==> config.mk <==
export PLATFORM = asap7
export DESIGN_NAME = riscv_lsu_ctrl
export DESIGN_NICKNAME = d
export VERILOG_FILES = /design/src/rtl/riscv_definitions.sv /design/src/rtl/riscv_lsu_load_align.sv /design/src/rtl/riscv_lsu_ctrl.sv
export SDC_FILE = /design/constraint.sdc
export NUM_CORES = 1
export LEC_CHECK = 0
export BUFFER_PORTS_ARGS = -buffer_cell BUFx4_ASAP7_75t_R
export CORE_AREA = 0.5 0.5 16.7 18.5
export CORNER = TC
export DETAILED_ROUTE_END_ITERATION = 7
export DIE_AREA = 0 0 17.2 19
export SLEW_MARGIN = 5
export SYNTH_ARGS = -nofsm -noshare
export SYNTH_HDL_FRONTEND = slang
export SYNTH_HIERARCHICAL = 1
export SYNTH_MINIMUM_KEEP_SIZE = 0
export SYNTH_SLANG_ARGS = --single-unit
==> constraint.sdc <==
# times in ps, capacitances in fF
create_clock -name clk -period 910 [get_ports clk]
set_input_delay 227.5 -clock clk [delete_from_list [all_inputs] [get_ports clk]]
set_output_delay 227.5 -clock clk [all_outputs]
set_load 1 [all_outputs]
==> src/rtl/riscv_definitions.sv <==
// Shared RISC-V pipeline types used across stages.
// Adds the LSU controller state and the store byte-strobe helper.
package riscv_definitions;

  typedef logic [31:0] dataBus_t;

  typedef enum logic [2:0] {
    MEM_BYTE   = 3'd0,
    MEM_HALF   = 3'd1,
    MEM_WORD   = 3'd2,
    MEM_BYTE_U = 3'd3,
    MEM_HALF_U = 3'd4
  } memAccessType_t;

  typedef enum logic [1:0] {
    LSU_IDLE,
    LSU_REQ,
    LSU_WAIT_RESP,
    LSU_DONE
  } lsuState_t;

  localparam int LSU_TIMEOUT_DEFAULT = 16;

  function automatic logic [3:0] memStrobe(
    input memAccessType_t acc,
    input logic [1:0]     off
  );
    logic [3:0] s;
    s = 4'b0000;
    unique case (1'b1)
      (acc == MEM_BYTE) || (acc == MEM_BYTE_U): s = 4'b0001 << off;
      (acc == MEM_HALF) || (acc == MEM_HALF_U): s = 4'b0011 << off;
      (acc == MEM_WORD):                        s = 4'b1111;
      default:                                  s = 4'b0000;
    endcase
    return s;
  endfunction

endpackage

==> src/rtl/riscv_lsu_load_align.sv <==
// Load data lane select and sign/zero extension.
// Purely combinational; fed by the registered access and address.
module riscv_lsu_load_align
  import riscv_definitions::*;
(
  input  memAccessType_t access,
  input  logic [1:0]     offset,
  input  dataBus_t       rdata,
  output dataBus_t       data
);

  dataBus_t shifted;

  assign shifted = rdata >> {offset, 3'b000};

  always_comb begin
    data = shifted;
    unique case (1'b1)
      access == MEM_BYTE:   data = {{24{shifted[7]}}, shifted[7:0]};
      access == MEM_BYTE_U: data = {24'h0, shifted[7:0]};
      access == MEM_HALF:   data = {{16{shifted[15]}}, shifted[15:0]};
      access == MEM_HALF_U: data = {16'h0, shifted[15:0]};
      default:              data = shifted;
    endcase
  end

endmodule

==> src/rtl/riscv_lsu_ctrl.sv <==
// Load/store unit controller: req/gnt/rvalid handshake to data memory,
// store strobes and lane replication, load alignment, error/timeout flags.
module riscv_lsu_ctrl
  import riscv_definitions::*;
#(
  parameter int DATA_WIDTH     = 32,
  parameter int TIMEOUT_CYCLES = LSU_TIMEOUT_DEFAULT,
  parameter int CNT_WIDTH      = 5
) (
  input  logic                  clk,
  input  logic                  rst,
  input  logic                  ex_valid,
  input  logic                  ex_mem_read,
  input  logic                  ex_mem_write,
  input  logic [2:0]            ex_access,
  input  logic [DATA_WIDTH-1:0] ex_addr,
  input  logic [DATA_WIDTH-1:0] ex_wdata,
  output logic                  lsu_busy,
  output logic                  lsu_done,
  output logic                  lsu_err,
  output logic [DATA_WIDTH-1:0] lsu_rdata,
  output logic                  mem_req,
  output logic                  mem_we,
  output logic [DATA_WIDTH-1:0] mem_addr,
  output logic [3:0]            mem_wstrb,
  output logic [DATA_WIDTH-1:0] mem_wdata,
  input  logic                  mem_gnt,
  input  logic                  mem_rvalid,
  input  logic [DATA_WIDTH-1:0] mem_rdata
);

  localparam logic [CNT_WIDTH-1:0] CNT_LAST =
    CNT_WIDTH'(TIMEOUT_CYCLES - 1);

  lsuState_t      state_q, state_d;
  logic [CNT_WIDTH-1:0] cnt_q, cnt_d;
  logic           we_q, we_d;
  memAccessType_t acc_q, acc_d;
  dataBus_t       addr_q, addr_d;
  dataBus_t       wdata_q, wdata_d;
  logic           err_q, err_d;
  dataBus_t       rdata_q, rdata_d;

  dataBus_t       load_data;
  dataBus_t       wdata_rep;
  logic           req_any;
  logic           accept;
  logic           illegal;
  logic           misalign;
  logic           bad;
  logic           timeout;

  riscv_lsu_load_align u_align (
    .access (acc_q),
    .offset (addr_q[1:0]),
    .rdata  (mem_rdata),
    .data   (load_data)
  );

  assign req_any  = ex_mem_read | ex_mem_write;
  assign accept   = (state_q == LSU_IDLE) & ex_valid & req_any;
  assign illegal  = (ex_access > 3'd4) | (ex_mem_read & ex_mem_write);
  assign misalign =
    (((ex_access == MEM_HALF) | (ex_access == MEM_HALF_U)) & ex_addr[0]) |
    ((ex_access == MEM_WORD) & (|ex_addr[1:0]));
  assign bad      = illegal | misalign;
  assign timeout  = (cnt_q == CNT_LAST);

  always_comb begin
    wdata_rep = wdata_q;
    unique case (1'b1)
      (acc_q == MEM_BYTE) || (acc_q == MEM_BYTE_U):
        wdata_rep = {4{wdata_q[7:0]}};
      (acc_q == MEM_HALF) || (acc_q == MEM_HALF_U):
        wdata_rep = {2{wdata_q[15:0]}};
      default:
        wdata_rep = wdata_q;
    endcase
  end

  always_comb begin
    state_d = state_q;
    cnt_d   = cnt_q;
    we_d    = we_q;
    acc_d   = acc_q;
    addr_d  = addr_q;
    wdata_d = wdata_q;
    err_d   = err_q;
    rdata_d = rdata_q;
    unique case (state_q)
      LSU_IDLE: begin
        if (accept) begin
          we_d    = ex_mem_write;
          acc_d   = memAccessType_t'(ex_access);
          addr_d  = ex_addr;
          wdata_d = ex_wdata;
          cnt_d   = '0;
          if (bad) begin
            state_d = LSU_DONE;
            err_d   = 1'b1;
            rdata_d = '0;
          end else begin
            state_d = LSU_REQ;
            err_d   = 1'b0;
          end
        end
      end
      LSU_REQ: begin
        cnt_d = cnt_q + 1'b1;
        if (mem_gnt & we_q) begin
          state_d = LSU_DONE;
          rdata_d = '0;
        end else if (mem_gnt & mem_rvalid) begin
          state_d = LSU_DONE;
          rdata_d = load_data;
        end else if (mem_gnt) begin
          state_d = LSU_WAIT_RESP;
        end else if (timeout) begin
          state_d = LSU_DONE;
          err_d   = 1'b1;
          rdata_d = '0;
        end
      end
      LSU_WAIT_RESP: begin
        cnt_d = cnt_q + 1'b1;
        if (mem_rvalid) begin
          state_d = LSU_DONE;
          rdata_d = load_data;
        end else if (timeout) begin
          state_d = LSU_DONE;
          err_d   = 1'b1;
          rdata_d = '0;
        end
      end
      LSU_DONE: begin
        state_d = LSU_IDLE;
      end
      default: begin
        state_d = LSU_IDLE;
      end
    endcase
  end

  always_ff @(posedge clk or posedge rst) begin
    if (rst) begin
      state_q <= LSU_IDLE;
      cnt_q   <= '0;
      we_q    <= 1'b0;
      acc_q   <= MEM_BYTE;
      addr_q  <= '0;
      wdata_q <= '0;
      err_q   <= 1'b0;
      rdata_q <= '0;
    end else begin
      state_q <= state_d;
      cnt_q   <= cnt_d;
      we_q    <= we_d;
      acc_q   <= acc_d;
      addr_q  <= addr_d;
      wdata_q <= wdata_d;
      err_q   <= err_d;
      rdata_q <= rdata_d;
    end
  end

  // Memory-side outputs are gated so they read 0 outside an active request.
  assign mem_req   = (state_q == LSU_REQ);
  assign mem_we    = mem_req & we_q;
  assign mem_addr  = mem_req ? {addr_q[31:2], 2'b00} : '0;
  assign mem_wstrb = mem_we ? memStrobe(acc_q, addr_q[1:0]) : 4'b0000;
  assign mem_wdata = mem_we ? wdata_rep : '0;

  assign lsu_busy  = (state_q != LSU_IDLE) | (ex_valid & req_any);
  assign lsu_done  = (state_q == LSU_DONE);
  assign lsu_err   = lsu_done & err_q;
  assign lsu_rdata = rdata_q;

endmodule

==> impl_metrics.csv <==
group,metric,value,unit
global_route,grtUsageTotal,9.00,%
floorplan,die_x,17.2,um
global_route,grt_overflow_total,0,
floorplan,rows,66,
clock_network,cts_buffer_depth,2,
worst_hold_path,min_path_type,"flip-flop to flip-flop",
synthesis,synth-seq-cells,108,
clock_network,tritoncts,"done",
worst_setup_path,critPathLaunchType,"flip-flop",
clock_network,clk_pin_slew,35,ps
place,dpl.hpwl,1.76,mm
clock_network,clock-sinks,108,
finish,synthToLayoutAreaGrowth,26.8,%
timing,hold_slack,66.9,ps
worst_setup_path,critPathMaxFanout,17,
power_and_ir_drop,p_leak,100,nW
route,dr.pass1.iters,3,
worst_setup_path,cpPeakStageDelay,131,ps
worst_setup_path,cp_cell_sequence,"INVx2, AND2x2, AO21x1, OA211x2, BUFx4",
route,wirelength,2.47,mm
clock_network,cts_buffers,9,
route,vias_per_cell,6.87,
worst_setup_path,worstSetupPathType,"flip-flop to primary output",
flow_run,maxCapViolCount,0,
synthesis,avgSynthCellArea,0.135,um2
floorplan,core_area,288,um2
floorplan,num_io_pins,211,
global_route,grt_pass1_wl,3.76,mm
timing,slew_viol_final,0,
status,status,"complete, no violations",
finish,fill_cells,1552,
timing,setup_viol,0,
synthesis,syn_inst,733,
place,gp_congestion,0.539,
floorplan,start_util,34.4,%
floorplan,die-area,327,um2
floorplan,die_y,19,um
route,via_count,7787,
route,routedWlPerCell,2.18,um
worst_setup_path,arrival,510,ps
worst_setup_path,end_kind,"primary output",
power_and_ir_drop,ir_drop,1.67,mV
synthesis,synthArstFlopShare,100,%
place,io_buffers,208,
synthesis,ys.warnings.count,33,
worst_setup_path,cp_slowest_cell,"DFFASRHQNx1",
finish,drive_above_1_share,43.0,%
clock_network,worstSkewPairLatency,70,ps
synthesis,ys_seq_area_share,41.4,%
clock_network,cts_resized,0,
global_route,grt_pass1_vias,7098,
finish,final_nets,1102,
timing,hold_viol_final,0,
synthesis,synth_area,99.0,um2
clock_network,cts_setup_buffers,0,
clock_network,cts_hold_buffers,0,
timing,fin_skew,5.04,ps
global_route,grt_max_degree,67,
timing,fin_crit_sh,81.1,%
timing,rsz0062_at_grt,"no",
route,drc,0,
route,antenna_left,0,
power_and_ir_drop,p_per_area,7120,nW/um2
clock_network,cts.htree.levels,3,
finish,diodes,0,
timing,fin_tns_setup,0,ps
timing,post-route-min-period,738,ps
synthesis,synth_cell_types,35,
worst_setup_path,required,683,ps
timing,max_freq,1.36,GHz
route,first_iter_violations,188,
clock_network,root_buffer,"BUFx4",
timing,tightest_slew,242,ps
synthesis,ys.flop_type,"DFFASRHQNx1",
timing,slew_headroom,24.3,%
-- final timing paths --
check,end,cells past startpoint,slack [ps],from
max in group asynchronous,lsu_rdata[11],3,542,rst
worst max register to register,lsu_rdata[31],6,326,addr_q[0]
min in group asynchronous,addr_q[29],2,182,rst
worst min register to register,cnt_q[4],1,67,cnt_q[4]
worst max-delay path,mem_wdata[16],5,172,acc_q[0]
worst min-delay path,cnt_q[4],1,67,cnt_q[4]
-- critical path, delay by kind of cell, from the launching register on --
family          cells  cell delay [ps]
compound gates      2              132
flops               1              131
buf+inv             2              103
simple gates        1               64
-- synthesized netlist by cell type, drive strengths merged, types with 17 or more instances --
master / count / area (um2)
OA211: 28 / 3.27
AO21: 78 / 6.82
NAND2: 71 / 6.21
AND2: 53 / 4.69
OR3: 22 / 1.92
AOI22: 17 / 2.48
INV: 72 / 3.19
AO22: 47 / 6.60
NOR2: 41 / 3.59
OA21: 77 / 7.86
BUF: 68 / 5.96
DFFASRHQN: 108 / 40.9
-- kinds of logic (layout without fill, tap and decap cells) --
group | count (synthesis) | after routing | synth area share (%)
AOI/OAI and AO/OA | 262 | 262 | 29.2
and+or+nand+nor | 218 | 218 | 19.6
buffers and inverters | 140 | 300 | 9.25
DFF | 108 | 108 | 41.4
xor gates and xnor gates | 3 | 3 | 0.486
other | 2 | 110 | 0.0884
-- layer usage --
metal	track usage [%]	vias to the layer above	routed length [um]
M3	16.7	437	1150
M2	21.3	4351	1000
M7	0	-	0
M6	0	0	0
M4	3.98	98	248
M5	2.30	0	70
M1	-	2901	-
-- final cells by class --
type,count,area (um2),share of cell area (%)
Clock buffer,9,0.919,0.732
Clock inverter,7,1.40,1.12
Inverter,72,3.22,2.57
Multi-Input combinational cell,483,48.8,38.9
Sequential cell,108,40.9,32.6
Tap cell,132,3.85,3.07
Tie cell,110,4.81,3.83
Timing Repair Buffer,212,21.6,17.2
-- power breakdown --
group | switching [mW] | leakage (nW) | internal [mW]
Clock | 0.0553 | 2.11 | 0.0238
Sequential | 0.0620 | 19.1 | 0.221
Combinational | 0.244 | 78.9 | 0.287
-- metrics by stage --
stage               setup slack [ps]  power, mW  util, %  instance area [um2]  std cells
global route                     152      0.930     43.6                  125       1133
CTS                              174      0.899     43.6                  125       1133
floorplan                        372      0.712        -                  104        841
detailed placement               259      0.820     42.8                  123       1117
finish                           172      0.893     43.6                  125       1133
global placement                 265      0.819     42.8                  123       1117
-- state kept, by name (all words and copies together), names as in the netlist --
name / cells
acc_q: 3
addr_q: 32
cnt_q: 5
err_q: 1
lsu_rdata: 32
state_q: 2
wdata_q: 32
we_q: 1
-- cells in the final DEF, fill, tap and decap left out, types with 3 or more instances in the layout --
cell / n
AND2x2: 52
AND3x1: 15
AND4x1: 9
AO21x1: 78
AO22x1: 17
AO22x2: 30
AO32x1: 4
AOI22x1: 17
BUFx3: 4
BUFx4: 217
DFFASRHQNx1: 108
INVx1: 68
INVx2: 3
NAND2x1: 71
NOR2x1: 41
OA211x2: 28
OA21x2: 77
OAI21x1: 5
OR2x2: 5
OR3x1: 22
TIEHIx1: 108
Note: power is estimated with default switching activity, not from simulation.
